The PDK used here is IHP SG13G2 with a modified .lib file: the timing, capacitance and power values were changed, while the .lef, .gds and wire RC files are unchanged. All results below are for the modified .lib, and differ from what the original PDK gives.

===== config.mk =====
export PLATFORM = ihp-sg13g2
export DESIGN_NAME = sweep_ctrl
export DESIGN_NICKNAME = d
export VERILOG_FILES = /design/src/rtl/sweep_ctrl.sv
export SDC_FILE = /design/constraint.sdc
export NUM_CORES = 1
export LEC_CHECK = 0
export ABC_AREA = 0
export BUFFER_PORTS_ARGS = -buffer_cell sg13g2_buf_4
export CAP_MARGIN = 20
export CORE_MARGIN = 35
export CORE_UTILIZATION = 59
export DETAILED_ROUTE_END_ITERATION = 10
export LIB_FILES = /design/modified/sg13g2_stdcell_typ_1p20V_25C.lib
export PLACE_DENSITY = 0.84
export SYNTH_ARGS = -nofsm -noshare
export SYNTH_HDL_FRONTEND = slang
export SYNTH_SLANG_ARGS = --single-unit

===== constraint.sdc =====
create_clock -name clk -period 3.4 [get_ports clk]
set_clock_uncertainty 0.1 [all_clocks]
set_input_delay 0.68 -clock clk [delete_from_list [all_inputs] [get_ports clk]]
set_output_delay 0.68 -clock clk [all_outputs]
set_load 0.02 [all_outputs]

===== src/rtl/sweep_ctrl.sv =====
// Chirp sequencer for the CORDIC generator: ARM pulses gen_reset, then steps f_start..f_stop (triangle if mode=1).
// start@T -> gen_reset T+1..T+2, step valid T+3; no backpressure, timing counts ce_in. Ramp option: SWEEP_AMPL_RAMP_EN.
module sweep_ctrl #(
    parameter int ANGLE_WIDTH = 16,
    parameter int DATA_WIDTH  = 12,
    parameter int DWELL_WIDTH = 16,
    parameter int RAMP_STEP   = 16
) (
    input  logic                   clk,
    input  logic                   reset,
    input  logic                   ce_in,
    input  logic                   start,
    input  logic                   abort,
    input  logic                   mode,
    input  logic [ANGLE_WIDTH-1:0] f_start,
    input  logic [ANGLE_WIDTH-1:0] f_stop,
    input  logic [ANGLE_WIDTH-1:0] f_inc,
    input  logic [DWELL_WIDTH-1:0] dwell,
    input  logic [DATA_WIDTH:0]    ampl_in,
    output logic [ANGLE_WIDTH-1:0] step,
    output logic [DATA_WIDTH:0]    ampl,
    output logic                   gen_ce,
    output logic                   gen_reset,
    output logic                   busy,
    output logic                   done,
    output logic                   cfg_err
);

    localparam logic [2:0] S_IDLE   = 3'd0;
    localparam logic [2:0] S_ARM    = 3'd1;
    localparam logic [2:0] S_UP     = 3'd2;
    localparam logic [2:0] S_DOWN   = 3'd3;
    localparam logic [2:0] S_FINISH = 3'd4;
`ifdef SWEEP_AMPL_RAMP_EN
    localparam logic [2:0] S_RAMP_UP = 3'd5;
    localparam logic [2:0] S_RAMP_DN = 3'd6;
    localparam logic [2:0] S_AFTER_ARM = S_RAMP_UP;
    localparam logic [2:0] S_END       = S_RAMP_DN;
    localparam logic [DATA_WIDTH+1:0] LP_RSTEP = (DATA_WIDTH+2)'(RAMP_STEP);
`else
    localparam logic [2:0] S_AFTER_ARM = S_UP;
    localparam logic [2:0] S_END       = S_FINISH;
`endif

    logic [2:0]             r_state;
    logic                   r_arm_cnt;
    logic                   r_cfg_err;
    logic                   r_mode;
    logic [ANGLE_WIDTH-1:0] r_f_start, r_f_stop, r_f_inc, r_cur;
    logic [DWELL_WIDTH-1:0] r_dwell, r_dwell_cnt;
    logic [DATA_WIDTH:0]    r_ampl_tgt;

    logic [ANGLE_WIDTH:0]   w_up_sum, w_dn_diff;
    logic [ANGLE_WIDTH-1:0] w_up_next, w_dn_next;
    logic [DWELL_WIDTH-1:0] w_dwell_last;
    logic                   w_expire, w_cfg_bad, w_at_stop, w_at_start;
    logic [DATA_WIDTH:0]    w_ampl_out;

    // Both directions are computed one bit wider so overflow/underflow saturate cleanly.
    assign w_up_sum   = {1'b0, r_cur} + {1'b0, r_f_inc};
    assign w_up_next  = (w_up_sum > {1'b0, r_f_stop}) ? r_f_stop : w_up_sum[ANGLE_WIDTH-1:0];
    assign w_dn_diff  = {1'b0, r_cur} - {1'b0, r_f_inc};
    assign w_dn_next  = (w_dn_diff[ANGLE_WIDTH] || (w_dn_diff[ANGLE_WIDTH-1:0] < r_f_start))
                        ? r_f_start : w_dn_diff[ANGLE_WIDTH-1:0];
    assign w_at_stop  = (r_cur == r_f_stop);
    assign w_at_start = (r_cur == r_f_start);

    assign w_dwell_last = (r_dwell == '0) ? '0 : r_dwell - DWELL_WIDTH'(1);
    assign w_expire     = ce_in && (r_dwell_cnt == w_dwell_last);
    assign w_cfg_bad    = (f_start > f_stop) || (f_inc == '0);

`ifdef SWEEP_AMPL_RAMP_EN
    logic [DATA_WIDTH:0]   r_ampl;
    logic [DATA_WIDTH+1:0] w_ramp_sum;
    logic [DATA_WIDTH:0]   w_ramp_up, w_ramp_dn;
    assign w_ramp_sum = {1'b0, r_ampl} + LP_RSTEP;
    assign w_ramp_up  = (w_ramp_sum > {1'b0, r_ampl_tgt}) ? r_ampl_tgt : w_ramp_sum[DATA_WIDTH:0];
    assign w_ramp_dn  = ({1'b0, r_ampl} <= LP_RSTEP) ? '0 : r_ampl - LP_RSTEP[DATA_WIDTH:0];
    assign w_ampl_out = r_ampl;
`else
    assign w_ampl_out = r_ampl_tgt;
`endif

    always_comb begin
        step      = '0;
        ampl      = '0;
        gen_ce    = 1'b0;
        gen_reset = 1'b0;
        case (r_state)
            S_ARM: begin
                gen_ce    = 1'b1;
                gen_reset = 1'b1;
            end
            S_UP, S_DOWN: begin
                step   = r_cur;
                ampl   = w_ampl_out;
                gen_ce = ce_in;
            end
`ifdef SWEEP_AMPL_RAMP_EN
            S_RAMP_UP, S_RAMP_DN: begin
                step   = r_cur;
                ampl   = r_ampl;
                gen_ce = ce_in;
            end
`endif
            S_FINISH: begin
                step = r_cur;
                ampl = w_ampl_out;
            end
            default: ;
        endcase
    end

    assign busy    = (r_state != S_IDLE);
    assign done    = (r_state == S_FINISH);
    assign cfg_err = r_cfg_err;

    always_ff @(posedge clk or negedge reset) begin
        if (!reset) begin
            r_state     <= S_IDLE;
            r_arm_cnt   <= 1'b0;
            r_cfg_err   <= 1'b0;
            r_mode      <= 1'b0;
            r_f_start   <= '0;
            r_f_stop    <= '0;
            r_f_inc     <= '0;
            r_cur       <= '0;
            r_dwell     <= '0;
            r_dwell_cnt <= '0;
            r_ampl_tgt  <= '0;
`ifdef SWEEP_AMPL_RAMP_EN
            r_ampl      <= '0;
`endif
        end else begin
            r_cfg_err <= 1'b0;
            if (abort && (r_state != S_IDLE)) begin
                r_state     <= S_IDLE;
                r_dwell_cnt <= '0;
`ifdef SWEEP_AMPL_RAMP_EN
                r_ampl      <= '0;
`endif
            end else begin
                case (r_state)
                    S_IDLE: begin
                        if (start && !abort) begin
                            r_f_start  <= f_start;
                            r_f_stop   <= f_stop;
                            r_f_inc    <= f_inc;
                            r_dwell    <= dwell;
                            r_mode     <= mode;
                            r_ampl_tgt <= ampl_in;
                            if (w_cfg_bad) begin
                                r_cfg_err <= 1'b1;
                            end else begin
                                r_state   <= S_ARM;
                                r_arm_cnt <= 1'b0;
                            end
                        end
                    end
                    S_ARM: begin
                        r_arm_cnt <= 1'b1;
                        if (r_arm_cnt) begin
                            r_state     <= S_AFTER_ARM;
                            r_cur       <= r_f_start;
                            r_dwell_cnt <= '0;
                        end
                    end
`ifdef SWEEP_AMPL_RAMP_EN
                    S_RAMP_UP: begin
                        if (ce_in) begin
                            r_ampl <= w_ramp_up;
                            if (w_ramp_up == r_ampl_tgt) r_state <= S_UP;
                        end
                    end
                    S_RAMP_DN: begin
                        if (ce_in) begin
                            r_ampl <= w_ramp_dn;
                            if (w_ramp_dn == '0) r_state <= S_FINISH;
                        end
                    end
`endif
                    S_UP: begin
                        if (w_expire) begin
                            r_dwell_cnt <= '0;
                            if (w_at_stop) begin
                                if (!r_mode || (r_f_start == r_f_stop)) begin
                                    r_state <= S_END;
                                end else begin
                                    r_state <= S_DOWN;
                                    r_cur   <= w_dn_next;
                                end
                            end else begin
                                r_cur <= w_up_next;
                            end
                        end else if (ce_in) begin
                            r_dwell_cnt <= r_dwell_cnt + DWELL_WIDTH'(1);
                        end
                    end
                    S_DOWN: begin
                        if (w_expire) begin
                            r_dwell_cnt <= '0;
                            if (w_at_start) begin
                                r_state <= S_UP;
                                r_cur   <= w_up_next;
                            end else begin
                                r_cur <= w_dn_next;
                            end
                        end else if (ce_in) begin
                            r_dwell_cnt <= r_dwell_cnt + DWELL_WIDTH'(1);
                        end
                    end
                    S_FINISH: r_state <= S_IDLE;
                    default:  r_state <= S_IDLE;
                endcase
            end
        end
    end

endmodule

===== ihp-sg13g2_excerpts/config.mk =====
# Excerpt of ihp-sg13g2/config.mk
# The design's config.mk overrides what is set with ?=.
export DONT_USE_CELLS += \
sg13g2_lgcp_1 \
sg13g2_sighold \
sg13g2_slgcp_1 \
sg13g2_dfrbp_2
export CORE_MARGIN ?= 17.5
export PLACE_DENSITY ?= 0.65
export MIN_ROUTING_LAYER    ?= Metal2
export MAX_ROUTING_LAYER    ?= Metal5

===== ihp-sg13g2_excerpts/tech.lef =====
# Excerpt of ihp-sg13g2/lef/sg13g2_tech.lef
LAYER Metal2
  TYPE ROUTING ;
  DIRECTION VERTICAL ;
  PITCH 0.48 ;
  WIDTH 0.20 ;
END Metal2
LAYER Metal3
  TYPE ROUTING ;
  DIRECTION HORIZONTAL ;
  PITCH 0.42 ;
  WIDTH 0.20 ;
END Metal3
LAYER Metal4
  TYPE ROUTING ;
  DIRECTION VERTICAL ;
  PITCH 0.48 ;
  WIDTH 0.20 ;
END Metal4
LAYER Metal5
  TYPE ROUTING ;
  DIRECTION HORIZONTAL ;
  PITCH 0.42 ;
  WIDTH 0.20 ;
END Metal5
# Excerpt of ihp-sg13g2/lef/sg13g2_stdcell.lef
SITE CoreSite
  CLASS CORE ;
  SIZE 0.48 BY 3.78 ;
END CoreSite

===== ihp-sg13g2_excerpts/setRC.tcl =====
# Excerpt of ihp-sg13g2/setRC.tcl
# Resistance in kohm and capacitance in pF, per um of wire. Final timing uses extracted values instead.
set_layer_rc -layer Metal2 -resistance 2.53519E-03 -capacitance 1.69121E-04
set_layer_rc -layer Metal3 -resistance 1.54329E-03 -capacitance 1.82832E-04
set_layer_rc -layer Metal4 -resistance 6.31424E-04 -capacitance 1.66454E-04
set_layer_rc -layer Metal5 -resistance 6.84051E-04 -capacitance 8.57431E-05
set_wire_rc -signal -resistance 2.07259E-03 -capacitance 1.73072E-04
set_wire_rc -clock -resistance 2.48603E-03 -capacitance 1.44812E-04

===== ihp-sg13g2_excerpts/modified/cells.lib =====
/* Modified .lib (not the original IHP SG13G2 values) */
/* Excerpt of the modified library that the flow read. Cells: for some kinds of gate, the type with
   the most total area after synthesis (run 1). It also covers part of the worst setup path after
   layout (run 1). Some of that path's arcs have their delay table, with only the index points near
   the path's slews and loads. Where several tables fit an arc's edges, the slowest sets its delay;
   tables that set no delay on this path are left out. The other tables are samples, cut to their
   first index points. Other cells, attributes and tables are omitted. */
/* /design/modified/sg13g2_stdcell_typ_1p20V_25C.lib (modified) */
library (sg13g2_stdcell_typ_1p20V_25C) {
  delay_model : table_lookup;
  capacitive_load_unit (1,pf);
  leakage_power_unit : "1pW";
  time_unit : "1ns";
  voltage_unit : "1V";
  nom_voltage : 1.2;
  power_lut_template (POWER_7x7ds1) {
    variable_1 : input_transition_time;
    variable_2 : total_output_net_capacitance;
  }
  lu_table_template (TIMING_DELAY_7x7ds1) {
    variable_1 : input_net_transition;
    variable_2 : total_output_net_capacitance;
  }
  power_lut_template (passive_POWER_7x1ds1) {
    variable_1 : input_transition_time;
  }
  cell (sg13g2_a21oi_1) {
    area : 9.072;
    cell_leakage_power : 82.4234;
    pin (Y) {
      direction : "output";
      function : "!((A1*A2)+B1)";
    }
    pin (A1) {
      direction : "input";
      capacitance : 0.00244128;
      rise_capacitance : 0.0024186;
      fall_capacitance : 0.00246396;
    }
    pin (A2) {
      direction : "input";
      capacitance : 0.00247009;
      rise_capacitance : 0.00250761;
      fall_capacitance : 0.00243256;
    }
    pin (B1) {
      direction : "input";
      capacitance : 0.00233141;
      rise_capacitance : 0.00238853;
      fall_capacitance : 0.00227431;
    }
  }
  cell (sg13g2_a221oi_1) {
    area : 14.5152;
    pin (Y) {
      direction : "output";
      function : "!((A1*A2)+(B1*B2)+C1)";
      timing () {
        related_pin : "B1";
        timing_sense : negative_unate;
        timing_type : combinational;
        when : "(A1 * !A2 * B2 * !C1)";
        cell_fall (TIMING_DELAY_7x7ds1) {
          index_1 ("0.0186, 0.0966, 0.174");
          index_2 ("0.001, 0.0234");
          values ( \
            "0.035645, 0.109624", \
            "0.0602435, 0.142636", \
            "0.0759017, 0.171772" \
          );
        }
      }
    }
    pin (A1) {
      direction : "input";
      capacitance : 0.00240291;
      rise_capacitance : 0.00238241;
      fall_capacitance : 0.0024234;
    }
    pin (A2) {
      direction : "input";
      capacitance : 0.002432;
      rise_capacitance : 0.00247112;
      fall_capacitance : 0.00239289;
    }
    pin (B1) {
      direction : "input";
      capacitance : 0.00236887;
      rise_capacitance : 0.00236213;
      fall_capacitance : 0.00237561;
    }
    pin (B2) {
      direction : "input";
      capacitance : 0.00244668;
      rise_capacitance : 0.00249905;
      fall_capacitance : 0.00239431;
    }
    pin (C1) {
      direction : "input";
      capacitance : 0.00231328;
      rise_capacitance : 0.00237603;
      fall_capacitance : 0.00225053;
    }
  }
  cell (sg13g2_and2_1) {
    area : 9.072;
    cell_leakage_power : 81.1899;
    pin (X) {
      direction : "output";
      function : "(A*B)";
      timing () {
        related_pin : "A";
        timing_sense : positive_unate;
        timing_type : combinational;
        cell_rise (TIMING_DELAY_7x7ds1) {
          index_1 ("0.174, 0.3294, 0.6408");
          index_2 ("0.0234, 0.039, 0.0648");
          values ( \
            "0.140744, 0.173196, 0.226323", \
            "0.164996, 0.197266, 0.250119", \
            "0.199828, 0.23202, 0.284671" \
          );
        }
      }
    }
    pin (A) {
      direction : "input";
      capacitance : 0.00211032;
      rise_capacitance : 0.00211183;
      fall_capacitance : 0.00210881;
    }
    pin (B) {
      direction : "input";
      capacitance : 0.00210498;
      rise_capacitance : 0.00214928;
      fall_capacitance : 0.00206067;
    }
  }
  cell (sg13g2_buf_1) {
    area : 7.2576;
    cell_leakage_power : 63.9839;
    pin (X) {
      direction : "output";
      function : "A";
      timing () {
        related_pin : "A";
        timing_sense : positive_unate;
        timing_type : combinational;
        cell_rise (TIMING_DELAY_7x7ds1) {
          index_1 ("0.0186, 0.0966, 0.174");
          index_2 ("0.0234, 0.039, 0.0648, 0.108");
          values ( \
            "0.0726485, 0.100101, 0.145416, 0.22111", \
            "0.0940136, 0.121511, 0.166755, 0.242565", \
            "0.107591, 0.135036, 0.180356, 0.256065" \
          );
        }
      }
    }
    pin (A) {
      direction : "input";
      capacitance : 0.00162964;
      rise_capacitance : 0.00165077;
      fall_capacitance : 0.00160852;
    }
  }
  cell (sg13g2_dfrbpq_1) {
    area : 48.9888;
    cell_leakage_power : 382.887;
    pin (Q) {
      direction : "output";
      function : "IQ";
      timing () {
        related_pin : "CLK";
        timing_sense : non_unate;
        timing_type : rising_edge;
        cell_rise (TIMING_DELAY_7x7ds1) {
          index_1 ("0.0186, 0.0966, 0.174");
          index_2 ("0.001, 0.0234");
          values ( \
            "0.140681, 0.1994", \
            "0.174495, 0.233732", \
            "0.197597, 0.256725" \
          );
        }
      }
    }
    pin (CLK) {
      direction : "input";
      capacitance : 0.00265889;
      rise_capacitance : 0.00285058;
      fall_capacitance : 0.00243526;
      internal_power () {
        rise_power (passive_POWER_7x1ds1) {
          index_1 ("0.0186, 0.0966, 0.174");
          values ( \
            "0.0141399, 0.0136454, 0.0136792" \
          );
        }
      }
    }
    pin (D) {
      direction : "input";
      capacitance : 0.00136284;
      rise_capacitance : 0.00135315;
      fall_capacitance : 0.00137253;
    }
    pin (RESET_B) {
      direction : "input";
      capacitance : 0.00488319;
      rise_capacitance : 0.00489273;
      fall_capacitance : 0.00487524;
    }
    ff (IQ,IQN) {
      clear : "RESET_B'";
      clocked_on : "CLK";
      next_state : "D";
    }
  }
  cell (sg13g2_inv_1) {
    area : 5.4432;
    cell_leakage_power : 47.2524;
    pin (Y) {
      direction : "output";
      function : "!(A)";
      timing () {
        related_pin : "A";
        timing_sense : negative_unate;
        timing_type : combinational;
        cell_rise (TIMING_DELAY_7x7ds1) {
          index_1 ("0.0186, 0.0966");
          index_2 ("0.001, 0.0234");
          values ( \
            "0.0146009, 0.0602768", \
            "0.0282817, 0.0904391" \
          );
        }
      }
    }
    pin (A) {
      direction : "input";
      capacitance : 0.00263805;
      rise_capacitance : 0.00268566;
      fall_capacitance : 0.00259045;
    }
  }
  cell (sg13g2_mux2_1) {
    area : 18.144;
    cell_leakage_power : 177.364;
    pin (X) {
      direction : "output";
      function : "(!S*A0)+(S*A1)";
      timing () {
        related_pin : "S";
        timing_sense : negative_unate;
        timing_type : combinational;
        when : "(A0 * !A1)";
        cell_fall (TIMING_DELAY_7x7ds1) {
          index_1 ("0.0186, 0.0966");
          index_2 ("0.001, 0.0234");
          values ( \
            "0.126132, 0.186262", \
            "0.156513, 0.216577" \
          );
        }
      }
      internal_power () {
        related_pin : "S";
        rise_power (POWER_7x7ds1) {
          index_1 ("0.0186, 0.0966");
          index_2 ("0.001, 0.0234");
          values ( \
            "0.0108921, 0.0113488", \
            "0.0107825, 0.0112161" \
          );
        }
      }
    }
    pin (A0) {
      direction : "input";
      capacitance : 0.002002;
      rise_capacitance : 0.00203257;
      fall_capacitance : 0.00197142;
    }
    pin (A1) {
      direction : "input";
      capacitance : 0.00207692;
      rise_capacitance : 0.00210737;
      fall_capacitance : 0.00204647;
    }
    pin (S) {
      direction : "input";
      capacitance : 0.00363622;
      rise_capacitance : 0.00366954;
      fall_capacitance : 0.0036029;
    }
  }
  cell (sg13g2_nand2_1) {
    area : 7.2576;
    cell_leakage_power : 66.6214;
    pin (Y) {
      direction : "output";
      function : "!(A*B)";
    }
    pin (A) {
      direction : "input";
      capacitance : 0.00245304;
      rise_capacitance : 0.00248849;
      fall_capacitance : 0.00241759;
    }
    pin (B) {
      direction : "input";
      capacitance : 0.0025314;
      rise_capacitance : 0.00263163;
      fall_capacitance : 0.00243117;
    }
  }
  cell (sg13g2_nand3_1) {
    area : 9.072;
    pin (Y) {
      direction : "output";
      function : "!(A*B*C)";
      timing () {
        related_pin : "B";
        timing_sense : negative_unate;
        timing_type : combinational;
        cell_rise (TIMING_DELAY_7x7ds1) {
          index_1 ("0.0186, 0.0966, 0.174");
          index_2 ("0.001, 0.0234");
          values ( \
            "0.0283557, 0.0893715", \
            "0.0547651, 0.130966", \
            "0.0692451, 0.164549" \
          );
        }
      }
    }
    pin (A) {
      direction : "input";
      capacitance : 0.0024478;
      rise_capacitance : 0.00247838;
      fall_capacitance : 0.00241723;
    }
    pin (B) {
      direction : "input";
      capacitance : 0.00255807;
      rise_capacitance : 0.00264767;
      fall_capacitance : 0.00246846;
    }
    pin (C) {
      direction : "input";
      capacitance : 0.00253229;
      rise_capacitance : 0.00263521;
      fall_capacitance : 0.00242938;
    }
  }
  cell (sg13g2_nor2_1) {
    area : 7.2576;
    cell_leakage_power : 72.9727;
    pin (Y) {
      direction : "output";
      function : "!(A+B)";
      timing () {
        related_pin : "A";
        timing_sense : negative_unate;
        timing_type : combinational;
        cell_rise (TIMING_DELAY_7x7ds1) {
          index_1 ("0.0186, 0.0966, 0.174");
          index_2 ("0.001, 0.0234, 0.039");
          values ( \
            "0.0322999, 0.133146, 0.202276", \
            "0.0505202, 0.157111, 0.226473", \
            "0.0604204, 0.178021, 0.248268" \
          );
        }
      }
    }
    pin (A) {
      direction : "input";
      capacitance : 0.00200685;
      rise_capacitance : 0.00198804;
      fall_capacitance : 0.00202566;
    }
    pin (B) {
      direction : "input";
      capacitance : 0.00192658;
      rise_capacitance : 0.00197523;
      fall_capacitance : 0.00187792;
    }
  }
  cell (sg13g2_o21ai_1) {
    area : 9.072;
    cell_leakage_power : 82.316;
    pin (Y) {
      direction : "output";
      function : "!((A1+A2)*B1)";
      timing () {
        related_pin : "A2";
        timing_sense : negative_unate;
        timing_type : combinational;
        cell_rise (TIMING_DELAY_7x7ds1) {
          index_1 ("0.0186, 0.0966, 0.174, 0.3294");
          index_2 ("0.039, 0.0648");
          values ( \
            "0.223378, 0.345765", \
            "0.248204, 0.370672", \
            "0.27252, 0.395015", \
            "0.321559, 0.44575" \
          );
        }
      }
    }
    pin (A1) {
      direction : "input";
      capacitance : 0.00246123;
      rise_capacitance : 0.00252885;
      fall_capacitance : 0.00239361;
    }
    pin (A2) {
      direction : "input";
      capacitance : 0.00243864;
      rise_capacitance : 0.0025751;
      fall_capacitance : 0.00230217;
    }
    pin (B1) {
      direction : "input";
      capacitance : 0.00234303;
      rise_capacitance : 0.00240872;
      fall_capacitance : 0.00227734;
    }
  }
  cell (sg13g2_or2_1) {
    area : 9.072;
    cell_leakage_power : 88.4691;
    pin (X) {
      direction : "output";
      function : "(A+B)";
    }
    pin (A) {
      direction : "input";
      capacitance : 0.00180219;
      rise_capacitance : 0.00179529;
      fall_capacitance : 0.00180908;
    }
    pin (B) {
      direction : "input";
      capacitance : 0.0016769;
      rise_capacitance : 0.00171474;
      fall_capacitance : 0.00163905;
    }
  }
  cell (sg13g2_or4_1) {
    area : 14.5152;
    pin (X) {
      direction : "output";
      function : "(A+B+C+D)";
      timing () {
        related_pin : "A";
        timing_sense : positive_unate;
        timing_type : combinational;
        cell_fall (TIMING_DELAY_7x7ds1) {
          index_1 ("0.0966, 0.174");
          index_2 ("0.001, 0.0234");
          values ( \
            "0.163633, 0.230581", \
            "0.178177, 0.245608" \
          );
        }
      }
    }
    pin (A) {
      direction : "input";
      capacitance : 0.00188913;
      rise_capacitance : 0.00189874;
      fall_capacitance : 0.00187952;
    }
    pin (B) {
      direction : "input";
      capacitance : 0.00182292;
      rise_capacitance : 0.00184854;
      fall_capacitance : 0.0017973;
    }
    pin (C) {
      direction : "input";
      capacitance : 0.001799;
      rise_capacitance : 0.00183622;
      fall_capacitance : 0.0017618;
    }
    pin (D) {
      direction : "input";
      capacitance : 0.00173907;
      rise_capacitance : 0.0018152;
      fall_capacitance : 0.00166295;
    }
  }
  cell (sg13g2_xnor2_1) {
    area : 14.5152;
    cell_leakage_power : 112.965;
    pin (Y) {
      direction : "output";
      function : "!(A^B)";
      timing () {
        related_pin : "B";
        timing_sense : non_unate;
        timing_type : combinational;
        cell_rise (TIMING_DELAY_7x7ds1) {
          index_1 ("0.0186, 0.0966");
          index_2 ("0.0234, 0.039");
          values ( \
            "0.191023, 0.286447", \
            "0.229196, 0.324928" \
          );
        }
      }
      internal_power () {
        related_pin : "B";
        rise_power (POWER_7x7ds1) {
          index_1 ("0.0186, 0.0966, 0.174");
          index_2 ("0.001, 0.0234, 0.039");
          values ( \
            "0.00532962, 0.00530747, 0.00518656", \
            "0.0051037, 0.00520933, 0.00518366", \
            "0.00510744, 0.00521867, 0.00518183" \
          );
        }
      }
    }
    pin (A) {
      direction : "input";
      capacitance : 0.00494718;
      rise_capacitance : 0.00497638;
      fall_capacitance : 0.00491797;
    }
    pin (B) {
      direction : "input";
      capacitance : 0.00447771;
      rise_capacitance : 0.00449646;
      fall_capacitance : 0.00445897;
    }
  }
}

# results with the modified .lib
The excerpt's cells in the synthesized netlist (run 1)
Instances and area: dfrbpq_1 (number 115, total area 5633.7 µm²); mux2_1 (number 83, total area 1506.0 µm²); xnor2_1 (number 74, total area 1074.1 µm²); buf_1 (number 123, total area 892.7 µm²); o21ai_1 (number 97, total area 880.0 µm²); a21oi_1 (number 68, total area 616.9 µm²); nor2_1 (number 82, total area 595.1 µm²); nand2_1 (number 79, total area 573.4 µm²); and2_1 (number 50, total area 453.6 µm²); a221oi_1 (number 31, total area 450.0 µm²); nand3_1 (number 44, total area 399.2 µm²); inv_1 (number 73, total area 397.4 µm²); or2_1 (number 17, total area 154.2 µm²); or4_1 (number 8, total area 116.1 µm²); types not in the excerpt (20) (number 354, total area 4080.9 µm²); total (number 1298, total area 17823.2 µm²).

Cell delays on the worst setup path of the routed design (run 1)
Extracted parasitics: loads include the wires, and delays are computed at the effective capacitance, not at the whole load.

Kind: register to register. Launch clock arrival: 0.1891 ns.

Arc by arc: dfrbpq_1 (pins CLK->Q, edge in and out rise->rise, wire delay to the input 0.0000 ns, input slew 0.0139 ns, fanout 4, load 0.0126 pF, cell delay 0.1690 ns, output arrival 0.3581 ns); buf_1 (pins A->X, edge in and out rise->rise, wire delay to the input 0.0001 ns, input slew 0.0540 ns, fanout 7, load 0.0418 pF, cell delay 0.1142 ns, output arrival 0.4723 ns); a22oi_1 (pins A1->Y, edge in and out rise->fall, wire delay to the input 0.0006 ns, input slew 0.1105 ns, fanout 4, load 0.0180 pF, cell delay 0.1265 ns, output arrival 0.5994 ns); or4_1 (pins A->X, edge in and out fall->fall, wire delay to the input 0.0004 ns, input slew 0.1046 ns, fanout 4, load 0.0181 pF, cell delay 0.2160 ns, output arrival 0.8158 ns); nand3_1 (pins B->Y, edge in and out fall->rise, wire delay to the input 0.0002 ns, input slew 0.0714 ns, fanout 1, load 0.0026 pF, cell delay 0.0514 ns, output arrival 0.8674 ns); a21o_1 (pins A2->X, edge in and out rise->rise, wire delay to the input 0.0000 ns, input slew 0.0417 ns, fanout 2, load 0.0087 pF, cell delay 0.0926 ns, output arrival 0.9601 ns); a21o_1 (pins A1->X, edge in and out rise->rise, wire delay to the input 0.0001 ns, input slew 0.0390 ns, fanout 2, load 0.0087 pF, cell delay 0.0893 ns, output arrival 1.0494 ns); xnor2_1 (pins B->Y, edge in and out rise->rise, wire delay to the input 0.0000 ns, input slew 0.0380 ns, fanout 5, load 0.0237 pF, cell delay 0.2022 ns, output arrival 1.2517 ns); nand4_1 (pins B->Y, edge in and out rise->fall, wire delay to the input 0.0004 ns, input slew 0.2387 ns, fanout 1, load 0.0066 pF, cell delay 0.1712 ns, output arrival 1.4233 ns); nand4_1 (pins C->Y, edge in and out fall->rise, wire delay to the input 0.0001 ns, input slew 0.1241 ns, fanout 1, load 0.0058 pF, cell delay 0.0852 ns, output arrival 1.5086 ns); a221oi_1 (pins B1->Y, edge in and out rise->fall, wire delay to the input 0.0001 ns, input slew 0.0608 ns, fanout 2, load 0.0169 pF, cell delay 0.1045 ns, output arrival 1.6132 ns); o21ai_1 (pins A2->Y, edge in and out fall->rise, wire delay to the input 0.0005 ns, input slew 0.1087 ns, fanout 8, load 0.0407 pF, cell delay 0.2596 ns, output arrival 1.8732 ns); and2_1 (pins A->X, edge in and out rise->rise, wire delay to the input 0.0015 ns, input slew 0.2906 ns, fanout 6, load 0.0361 pF, cell delay 0.1848 ns, output arrival 2.0594 ns); buf_1 (pins A->X, edge in and out rise->rise, wire delay to the input 0.0004 ns, input slew 0.1148 ns, fanout 6, load 0.0337 pF, cell delay 0.1151 ns, output arrival 2.1749 ns); mux2_1 (pins S->X, edge in and out rise->fall, wire delay to the input 0.0006 ns, input slew 0.0902 ns, fanout 1, load 0.0044 pF, cell delay 0.1630 ns, output arrival 2.3385 ns); a221oi_1 (pins B1->Y, edge in and out fall->rise, wire delay to the input 0.0000 ns, input slew 0.0366 ns, fanout 1, load 0.0052 pF, cell delay 0.1087 ns, output arrival 2.4473 ns); a22oi_1 (pins B2->Y, edge in and out rise->fall, wire delay to the input 0.0000 ns, input slew 0.1043 ns, fanout 1, load 0.0040 pF, cell delay 0.0595 ns, output arrival 2.5069 ns).

Arrival: 2.5069 ns. Data required time: 3.3757 ns. Setup slack: 0.8688 ns.

# results with the modified .lib
==> impl_metrics.py, run 1 <==
metrics = {
    "run_status": {
        "status": "finished, violations left",
        "violations_in_the_final_reports": "fanout limit",
    },
    "floorplanning": {
        "floorplan.core_area_um2": 29600,
        "die_x_um": 244,
        "ioPinCount": 117,
        "chipHeight_um": 244,
        "floorplan.tapcells": 0,
        "initial_core_util": 0.603,
        "die-area_um2": 59400,
        "fp-row-count": 45,
    },
    "final_layout": {
        "stdcell_count": 1410,
        "sequential_cell_area_um2": 5630,
        "final_nets": 1482,
        "areaGrowthSynthToFinish_pct": 15.2,
        "multi_input_comb_area_um2": 10500,
        "nFillCells": 1370,
        "final_layout_size_suffix_gt1_frac": 0.130,
        "antennaDiodeCount": 0,
    },
    "worst_setup_path": {
        "worst_setup_path_start_kind": "flop",
        "critical_path.slowest_cell": "o21ai_1",
        "critPathCaptureType": "flop",
        "critical-path-top-delay-family": "compound AO/OA/AOI/OAI gates",
        "worst_path_max_fanout": 8,
        "crit_required_ns": 3.38,
        "path_buf_inv": 2,
        "max_stage_delay_ns": 0.26,
        "arrival_ns": 2.51,
        "cp_cell_sequence": "buf_1, a22oi_1, or4_1, nand3_1, a21o_1, a21o_1, xnor2_1, nand4_1, nand4_1, a221oi_1, o21ai_1, and2_1, buf_1, mux2_1, a221oi_1, a22oi_1",
        "timing.rr.end": "r_cur[9]",
        "regToRegStartpoint": "r_cur[1]",
        "r2r_cells": 16,
        "path_class": "flop to flop",
        "worst-r2r-setup-slack_ns": 0.87,
    },
    "clock_tree": {
        "postCtsHoldBufs": 0,
        "postCtsResizedCells": 0,
        "number_of_buffers_inserted_during_clock_tree_synthesis": 49,
        "numClockSinks": 115,
        "clockRootBuffer": "buf_8",
        "worst_setup_hold_path_clk_slew_ns": 0.01,
        "clock_tree.buffer_depth": 3,
        "htree_num_levels": 5,
        "clk-insertion-delay-late_ns": 0.19,
        "post-cts-setup-buffer-count": 0,
        "cts_tree": "done",
    },
    "synthesis": {
        "synth_most_common_cell": "buf_1",
        "synthDistinctLibCells": 34,
        "syn_nets": 1381,
        "synthDominantAreaCellType": "dfrbpq_1",
        "yosysWarningCount": 1,
        "syn_area_um2": 17800,
        "post_synth_main_area_contributors": "dfrbpq_1, mux2_1, xnor2_1, buf_1, o21ai_1",
        "flop_and_latch_count_out_of_synthesis": 115,
        "synth_top_flop_cell": "dfrbpq_1",
        "synthTopCellsByCount": "buf_1, dfrbpq_1, o21ai_1",
        "synthesis.area_per_instance_um2": 13.7,
        "yosysSeqAreaShare": 0.316,
        "netlist.area_leader.share": 0.316,
        "post_synth_inst_count": 1298,
    },
    "timing": {
        "rsz0062_at_grt": "no",
        "layout_min_cycle_time_ns": 2.53,
        "drv_slew": 0,
        "timing.slew.headroom": 0.854,
        "fmaxAchievable_ghz": 0.395,
        "timing_worst_slew_pin_value_ns": 0.365,
        "finalHoldViolations": 0,
        "max_fanout_violation_count": 1,
        "report.final.setup_viol": 0,
        "fin_tns_setup_ns": 0,
        "min_period_over_period": 0.744,
        "hold-worst-slack_ns": 0.158,
    },
    "placed_design": {
        "post_place_cells": 1348,
        "gp_congestion": 0.559,
        "dpl.hpwl_um": 33300,
        "placement.io_buffers": 116,
    },
    "routing": {
        "route.final.wire_length_um": 42300,
        "drt-pass1-iter-count": 5,
        "ant_nets": 0,
        "routed_wire_length_per_instance_um": 30.0,
        "first_iter_violations": 677,
        "route.vias.total": 9780,
        "post_drt_via_cell_ratio": 6.94,
        "remaining_drc_errors": 0,
    },
    "flow_run": {
        "timing.max_cap.violations": 0,
    },
    "power_and_ir_drop": {
        "total_leakage_power_nw": 510,
        "powerDensity_nw_per_um2": 421,
        "vdd.ir_drop.worst_uv": 7750,
        "p_total_mw": 8.65,
    },
    "grt": {
        "number_of_antenna_violations_at_the_first_check_in_global_routing": 0,
        "grt_start_max_net_pins": 17,
        "grtUsageTotal": 0.0932,
        "number_of_global_route_vias_before_repair": 9281,
        "grt.overflow.total": 0,
        "grt_pass1_wl_um": 64200,
    },
    "min_path": {
        "hp-class": "flop to flop",
        "hold_path_end": "r_f_start[7]",
        "hold_path_startpoint": "r_f_start[7]",
        "whs_path_depth": 2,
    },
}
state kept, by name (all words and copies together), names as in the netlist, 3 cells and up:
register,count
r_state,3
r_dwell,16
r_f_inc,16
r_f_stop,16
r_ampl_tgt,13
r_cur,16
r_f_start,16
r_dwell_cnt,16
metal layers:
layer   track usage  up-vias  wire length [um]
Metal4      0.00549       27              2850
Metal3        0.151      488             18800
Metal1            -     4768                 -
Metal2        0.223     4497             20300
Metal5      0.00164        -               309
logic make-up after synthesis:
logic type	Yosys count	share of synthesized area
AO/OA/AOI/OAI	264	0.154
XOR/XNOR	121	0.0985
buffers and inverters	221	0.0929
flip-flops	115	0.316
multiplexers	83	0.0845
AND/OR/NAND/NOR	494	0.254
worst register-to-register path, stage delays in order, from the launching register on:
cell	delay [ns]
dfrbpq_1	0.17
buf_1	0.11
a22oi_1	0.13
or4_1	0.22
nand3_1	0.05
a21o_1	0.09
a21o_1	0.09
xnor2_1	0.20
nand4_1	0.17
nand4_1	0.09
a221oi_1	0.10
o21ai_1	0.26
and2_1	0.19
buf_1	0.12
mux2_1	0.16
a221oi_1	0.11
a22oi_1	0.06
stage by stage:
| step | cell area (um2) | util | setup slack (ns) |
|---|---|---|---|
| final | 20500 | 0.695 | 0.869 |
| after global routing | 20500 | 0.695 | 0.705 |
| after CTS | 20500 | 0.695 | 0.939 |
| after detailed placement | 18800 | 0.638 | 0.962 |
| after global placement | 18800 | 0.638 | 1.04 |
| after floorplan | 17800 | - | 1.51 |
power breakdown:
group          switching, mW  internal (mW)  total, mW
clock network          0.473           1.25       1.72
logic                   2.12           1.44       3.56
registers              0.346           3.02       3.36
cell type report:
cell class                      count  area share
Timing Repair Buffer              198       0.111
Multi-Input combinational cell    962       0.513
Inverter                           73      0.0193
Clock buffer                       62      0.0824
Sequential cell                   115       0.274
cell usage in the layout, fill, tap and decap left out, types with 39 or more instances in the layout:
cell / count
nor2_1: 82
nand2b_1: 41
o21ai_1: 97
a22oi_1: 39
mux2_1: 83
nand2_1: 79
buf_1: 82
nand3_1: 44
a21oi_1: 68
xnor2_1: 74
dfrbpq_1: 115
buf_4: 129
and2_1: 50
xor2_1: 47
inv_1: 73
how the worst max path moves through the flow:
stage | from | endpoint | cells after the start | slack [ns]
after CTS | r_cur[1] | r_cur[9] | 16 | 0.94
after global routing | r_cur[2] | r_cur[9] | 17 | 0.71
final | r_cur[1] | r_cur[9] | 16 | 0.87
after detailed placement | r_cur[1] | r_cur[9] | 16 | 0.96
after global placement | r_cur[5] | r_cur[4] | 15 | 1.04
after floorplan | r_dwell[0] | r_cur[0] | 18 | 1.51
Note: power is estimated with default switching activity, not from simulation.
==> run 2: changes to the inputs <==
--- a/config.mk
+++ b/config.mk
@@ -9,10 +9,10 @@
 export BUFFER_PORTS_ARGS = -buffer_cell sg13g2_buf_4
 export CAP_MARGIN = 20
 export CORE_MARGIN = 35
-export CORE_UTILIZATION = 59
+export CORE_UTILIZATION = 55
 export DETAILED_ROUTE_END_ITERATION = 10
 export LIB_FILES = /design/modified/sg13g2_stdcell_typ_1p20V_25C.lib
-export PLACE_DENSITY = 0.84
+export PLACE_DENSITY = 0.82
 export SYNTH_ARGS = -nofsm -noshare
 export SYNTH_HDL_FRONTEND = slang
 export SYNTH_SLANG_ARGS = --single-unit
==> constraint.sdc (replaced) <==
create_clock -name clk -period 2.1 [get_ports clk]
set_clock_uncertainty 0.1 [all_clocks]
set_input_delay 0.42 -clock clk [delete_from_list [all_inputs] [get_ports clk]]
set_output_delay 0.42 -clock clk [all_outputs]
set_load 0.02 [all_outputs]
# results with the modified .lib
==> run 2 against run 1 <==
  * The flow still finishes with violations (fanout limit)
  * Via count is 5.7% higher
  * Wire length grew 8.2%
  * Flip-flop and latch count did not move
  * Clock power up 66%
  * Register-to-register slack got worse by 0.79 ns
  * Setup slack worse by 0.79 ns
  * Critical path depth up 4
  * Critical path type unchanged
  * Non-clock buffer count rose by 100
  * Hold slack got worse by 0.021 ns
==> impl_metrics.py, run 2 (synthesis gave the netlist of run 1 again) <==
metrics = {
    "run_status": {
        "status": "finished, violations left",
        "violations_in_the_final_reports": "fanout limit",
    },
    "grt": {
        "grtUsageTotal": 0.0937,
        "grtUsagemetal3": 0.143,
        "grt_pass1_wl_um": 68100,
        "number_of_global_route_vias_before_repair": 9767,
        "grt_start_max_net_pins": 17,
        "number_of_antenna_violations_at_the_first_check_in_global_routing": 0,
        "grt.overflow.total": 0,
        "grtUsagemetal4": 0.00469,
        "grtUsagemetal2": 0.237,
        "most_heavily_used_metal_layer_in_global_routing": "Metal2",
    },
    "worst_setup_path": {
        "max_stage_delay_ns": 0.17,
        "worst_setup_path_start_kind": "flop",
        "worst_setup_path_startpoint": "r_cur[0]",
        "path_buf_inv": 6,
        "path_class": "flop to flop",
        "critical_path.slowest_cell": "dfrbpq_2",
        "arrival_ns": 1.99,
        "critical-path-top-delay-family": "compound AO/OA/AOI/OAI gates",
        "regToRegStartpoint": "r_cur[0]",
        "cp_cell_sequence": "buf_1, a22oi_1, or4_1, nand3_1, a21o_1, a21o_1, xnor2_1, buf_2, buf_1, nand3_1, nand4_1, a221oi_1, buf_2, o21ai_1, and2_1, buf_2, buf_1, mux2_1, a22oi_1, o21ai_1",
        "worst_path_max_fanout": 7,
        "crit_required_ns": 2.07,
        "critPathCaptureType": "flop",
    },
    "placed_design": {
        "dpl.hpwl_um": 35400,
        "gp_congestion": 0.555,
        "placement.io_buffers": 116,
    },
    "floorplanning": {
        "die-area_um2": 62500,
        "die_x_um": 250,
        "ioPinCount": 117,
        "fp-row-count": 46,
        "floorplan.tapcells": 0,
        "floorplan.core_area_um2": 31200,
        "chipHeight_um": 250,
        "initial_core_util": 0.571,
    },
    "timing": {
        "drv_slew": 0,
        "layout_min_cycle_time_ns": 2.02,
        "finalHoldViolations": 0,
        "fmaxAchievable_ghz": 0.495,
        "hold-worst-slack_ns": 0.137,
        "report.final.setup_viol": 0,
        "max_fanout_violation_count": 1,
        "min_period_over_period": 0.962,
        "fin_tns_setup_ns": 0,
        "timing.slew.headroom": 0.836,
        "timing_worst_slew_pin_value_ns": 0.411,
    },
    "clock_tree": {
        "htree_num_levels": 5,
        "worst_setup_hold_path_clk_slew_ns": 0.02,
        "clk-insertion-delay-late_ns": 0.20,
        "clock_tree.buffer_depth": 3,
        "clockRootBuffer": "buf_8",
        "cts_tree": "done",
        "number_of_buffers_inserted_during_clock_tree_synthesis": 49,
        "postCtsHoldBufs": 0,
        "numClockSinks": 115,
    },
    "final_layout": {
        "nFillCells": 1467,
        "sequential_cell_area_um2": 5650,
        "antennaDiodeCount": 0,
        "final_common_cell": "buf_1",
        "multi_input_comb_area_um2": 10600,
        "final_nets": 1582,
        "areaGrowthSynthToFinish_pct": 20.3,
        "mostFrequentLayoutCells": "buf_1, buf_4, dfrbpq_1",
        "final_layout_size_suffix_gt1_frac": 0.161,
    },
    "power_and_ir_drop": {
        "total_leakage_power_nw": 546,
        "clk_network_pwr_share": 0.191,
        "power.switching_mw": 5.14,
        "p_int_mw": 9.77,
        "combPwrFrac": 0.441,
        "p_sw_frac": 0.345,
        "powerDensity_nw_per_um2": 695,
        "vdd.ir_drop.worst_uv": 17800,
        "power_frac_seq": 0.367,
    },
    "min_path": {
        "hp-class": "flop to flop",
        "hold_path_startpoint": "r_f_start[7]",
    },
    "routing": {
        "post_drt_via_cell_ratio": 6.85,
        "routed_wire_length_per_instance_um": 30.3,
        "route.final.wire_length_um": 45700,
        "drt-pass1-iter-count": 5,
        "ant_nets": 0,
        "remaining_drc_errors": 0,
        "first_iter_violations": 884,
        "route.vias.total": 10341,
    },
    "flow_run": {
        "timing.max_cap.violations": 0,
    },
}
run 2: cell count changes in the layout (fill, tap and decap cells not counted), sizes merged:
cell and change:
buf +100
run 2: final timing paths:
check | slack [ns] | depth (start not counted) | endpoint
min in group asynchronous | 0.27 | 1 | r_ampl_tgt[12]
max in group asynchronous | 1.08 | 5 | r_cur[8]
min | 0.14 | 2 | r_f_start[7]
min reg2reg | 0.14 | 2 | r_f_start[7]
max | 0.08 | 20 | r_cur[7]
max reg2reg | 0.08 | 20 | r_cur[7]
run 2: layout make-up:
class                      count  area share
timing repair buffer         298       0.144
sequential                   115       0.264
clock buffer                  62      0.0789
multi-input combinational    962       0.495
inverter                      73      0.0185
run 2: layer usage:
layer	up-vias	wire length, um
Metal5	-	132
Metal4	17	3960
Metal3	621	19200
Metal2	4737	22500
Metal1	4966	-
run 2: metrics by stage:
stage / power (mW) / area, um2 / setup WS, ns / utilization / cells
after floorplan: 9.62 / 17800 / 0.207 / - / 1298
after global placement: 11.1 / 19200 / 0.0471 / 0.615 / 1394
after detailed placement: 11.2 / 19200 / 0.00119 / 0.615 / 1394
after CTS: 14.2 / 20900 / 0.00693 / 0.670 / 1459
after global routing: 15.7 / 21400 / -0.0582 / 0.687 / 1510
final: 14.9 / 21400 / 0.0792 / 0.687 / 1510
run 2: worst register-to-register path, stage by stage, from the launching register on:
cell      delay [ns]
dfrbpq_2        0.17
buf_1           0.04
a22oi_1         0.08
or4_1           0.12
nand3_1         0.09
a21o_1          0.11
a21o_1          0.11
xnor2_1         0.11
buf_2           0.07
buf_1           0.04
nand3_1         0.03
nand4_1         0.13
a221oi_1        0.13
buf_2           0.07
o21ai_1         0.05
and2_1          0.07
buf_2           0.07
buf_1           0.06
mux2_1          0.13
a22oi_1         0.06
o21ai_1         0.07
run 2: power by group through the flow:
stage	Combinational, mW	Clock [mW]	Sequential, mW
floorplan	4.64	0	4.97
global placement	5.62	0	5.44
detailed placement	5.78	0	5.46
CTS	5.88	2.85	5.46
global route	7.15	2.97	5.56
finish	6.59	2.85	5.48
run 2: what timing repair did:
action                     CTS  global route
setup endpoints to repair    6            19
setup buffers                3            51
pin swaps                    4            47
gates resized for setup      1            36
==> run 3: changes to the inputs <==
--- a/config.mk
+++ b/config.mk
@@ -9,10 +9,11 @@
 export BUFFER_PORTS_ARGS = -buffer_cell sg13g2_buf_4
 export CAP_MARGIN = 20
 export CORE_MARGIN = 35
-export CORE_UTILIZATION = 55
+export CORE_UTILIZATION = 25
 export DETAILED_ROUTE_END_ITERATION = 10
 export LIB_FILES = /design/modified/sg13g2_stdcell_typ_1p20V_25C.lib
-export PLACE_DENSITY = 0.82
+export PLACE_DENSITY = 0.44
+export SETUP_SLACK_MARGIN = 0.15
 export SYNTH_ARGS = -nofsm -noshare
 export SYNTH_HDL_FRONTEND = slang
 export SYNTH_SLANG_ARGS = --single-unit
# results with the modified .lib
==> run 3 against run 2 <==
  * The flow still finishes with violations (fanout limit)
  * Setup slack better by 0.029 ns
  * Largest cell class unchanged
  * Critical path depth increased by 2
  * Die area increased by 82%
  * Final cell count up 5.0%
  * Largest power group unchanged
  * Wire length up 12%
==> impl_metrics.py, run 3 (synthesis gave the netlist of run 1 again) <==
metrics = {
    "timing": {
        "timing_worst_slew_pin_value_ns": 0.387,
        "drv_slew": 0,
        "min_period_over_period": 0.948,
        "layout_min_cycle_time_ns": 1.99,
        "report.final.setup_viol": 0,
        "rsz0062_at_grt": "yes",
        "finalHoldViolations": 0,
        "hold-worst-slack_ns": 0.161,
        "timing.slew.headroom": 0.846,
        "fmaxAchievable_ghz": 0.502,
        "max_fanout_violation_count": 1,
    },
    "grt": {
        "number_of_antenna_violations_at_the_first_check_in_global_routing": 0,
        "grt_start_max_net_pins": 17,
        "grt.overflow.total": 0,
        "number_of_global_route_vias_before_repair": 10160,
        "grt_pass1_wl_um": 74500,
        "grtUsageTotal": 0.0579,
    },
    "routing": {
        "route.final.wire_length_um": 51000,
        "routed_wire_length_per_instance_um": 32.2,
        "drt-pass1-iter-count": 6,
        "ant_nets": 0,
        "remaining_drc_errors": 0,
        "first_iter_violations": 459,
        "post_drt_via_cell_ratio": 6.23,
        "route.vias.total": 9867,
    },
    "final_layout": {
        "final_area_um2": 22100,
        "fin_util": 0.317,
        "nFillCells": 4709,
        "final_common_cell": "buf_1",
        "final_nets": 1657,
        "antennaDiodeCount": 0,
        "final_layout_size_suffix_gt1_frac": 0.167,
        "stdcell_count": 1585,
        "mostFrequentLayoutCells": "buf_1, buf_4, dfrbpq_1",
        "areaGrowthSynthToFinish_pct": 23.9,
    },
    "clock_tree": {
        "cts_tree": "done",
        "number_of_buffers_inserted_during_clock_tree_synthesis": 49,
        "postCtsHoldBufs": 0,
        "clock_tree.buffer_depth": 3,
        "worst_setup_hold_path_clk_slew_ns": 0.02,
        "clockRootBuffer": "buf_8",
        "numClockSinks": 115,
        "htree_num_levels": 5,
        "clk-insertion-delay-late_ns": 0.20,
    },
    "floorplanning": {
        "initial_core_util": 0.256,
        "ioPinCount": 117,
        "floorplan.tapcells": 0,
        "die_x_um": 337,
        "fp-row-count": 69,
        "die-area_um2": 114000,
        "floorplan.core_area_um2": 69600,
        "chipHeight_um": 337,
    },
    "worst_setup_path": {
        "critical-path-top-delay-family": "compound AO/OA/AOI/OAI gates",
        "cpMostUsedCell": "buf_2",
        "path_buf_inv": 8,
        "critical_path.slowest_cell": "dfrbpq_2",
        "cp_cell_sequence": "buf_1, nor2b_1, o21ai_1, o21ai_1, buf_2, or3_1, buf_2, buf_1, a21oi_2, a221oi_1, buf_2, buf_2, nand3_1, a221oi_1, or3_1, nor3_2, a221oi_1, buf_2, and3_1, o21ai_1, a22oi_1, buf_2",
        "arrival_ns": 1.98,
        "worst_path_max_fanout": 8,
        "critPathCaptureType": "flop",
        "max_stage_delay_ns": 0.18,
        "worst_setup_path_start_kind": "flop",
        "crit_required_ns": 2.09,
        "path_class": "flop to flop",
    },
    "run_status": {
        "violations_in_the_final_reports": "fanout limit",
        "status": "finished, violations left",
    },
    "placed_design": {
        "placement.io_buffers": 116,
        "post_dp_cell_area_um2": 19500,
        "dpl.hpwl_um": 41600,
        "gp_congestion": 0.525,
        "post_place_cells": 1441,
    },
    "power_and_ir_drop": {
        "p_total_mw": 15.3,
        "power_frac_seq": 0.351,
        "powerDensity_nw_per_um2": 694,
        "p_int_mw": 10.1,
        "combPwrFrac": 0.461,
        "clk_network_pwr_share": 0.188,
        "total_leakage_power_nw": 2210,
        "p_sw_frac": 0.344,
        "power.switching_mw": 5.28,
        "vdd.ir_drop.worst_uv": 18500,
    },
    "flow_run": {
        "timing.max_cap.violations": 0,
    },
    "min_path": {
        "hp-class": "flop to flop",
    },
}
[run 3: power groups by stage]
stage,Clock [mW],Sequential [mW],Combinational [mW]
after floorplan,0,4.97,4.64
after global placement,0,5.40,6.31
after detailed placement,0,5.40,6.32
after CTS,2.92,5.40,6.70
after global routing,3.03,5.48,7.92
final,2.88,5.39,7.07
[run 3: worst register-to-register path, delay by kind of cell (launching register included)]
| family | cells | stage delay (ns) |
|---|---|---|
| DFF | 1 | 0.18 |
| buffers and inverters | 8 | 0.48 |
| AOI/OAI and AO/OA | 8 | 0.60 |
| and+or+nand+nor | 6 | 0.51 |
[run 3: metrics by stage]
stage               setup slack (ns)  TNS [ns]
global route                 -0.0859    -0.668
floorplan                      0.207         0
CTS                            0.140         0
global placement             -0.0127   -0.0127
detailed placement           -0.0243   -0.0243
finish                         0.108         0
[run 3: area by class of cell]
cell class | count | area, um2 | share of cell area
repair buffers | 373 | 3700 | 0.167
multi-input cells | 962 | 10700 | 0.482
clock buffers | 62 | 1690 | 0.0766
flip-flops and latches | 115 | 5650 | 0.256
inverters | 73 | 397 | 0.0180
[run 3: path summary, 6_finish.rpt]
path                                 from        endpoint  slack, ns  depth (start not counted)
max                              r_cur[2]        r_cur[1]       0.11                         22
min                        r_dwell_cnt[4]  r_dwell_cnt[4]       0.16                          2
max reg2reg                      r_cur[2]        r_cur[1]       0.11                         22
min reg2reg                r_dwell_cnt[4]  r_dwell_cnt[4]       0.16                          2
max in group asynchronous           reset     r_dwell[13]       1.16                          4
min in group asynchronous           reset      r_f_inc[1]       0.29                          1
[run 3: routing by layer]
layer	routed length, um	vias to the layer above	GRT usage
Metal4	1540	8	0.000818
Metal3	23700	239	0.0991
Metal5	96	-	0
Metal2	25700	4503	0.135
Metal1	-	5117	-
[run 3: timing repair]
item | in CTS | in global routing
cloned | 0 | 0
endpoints found under the hold margin | 0 | 0
pin swaps | 42 | 43
setup buffers | 46 | 36
resized for setup | 30 | 20
setup endpoints to repair | 16 | 25
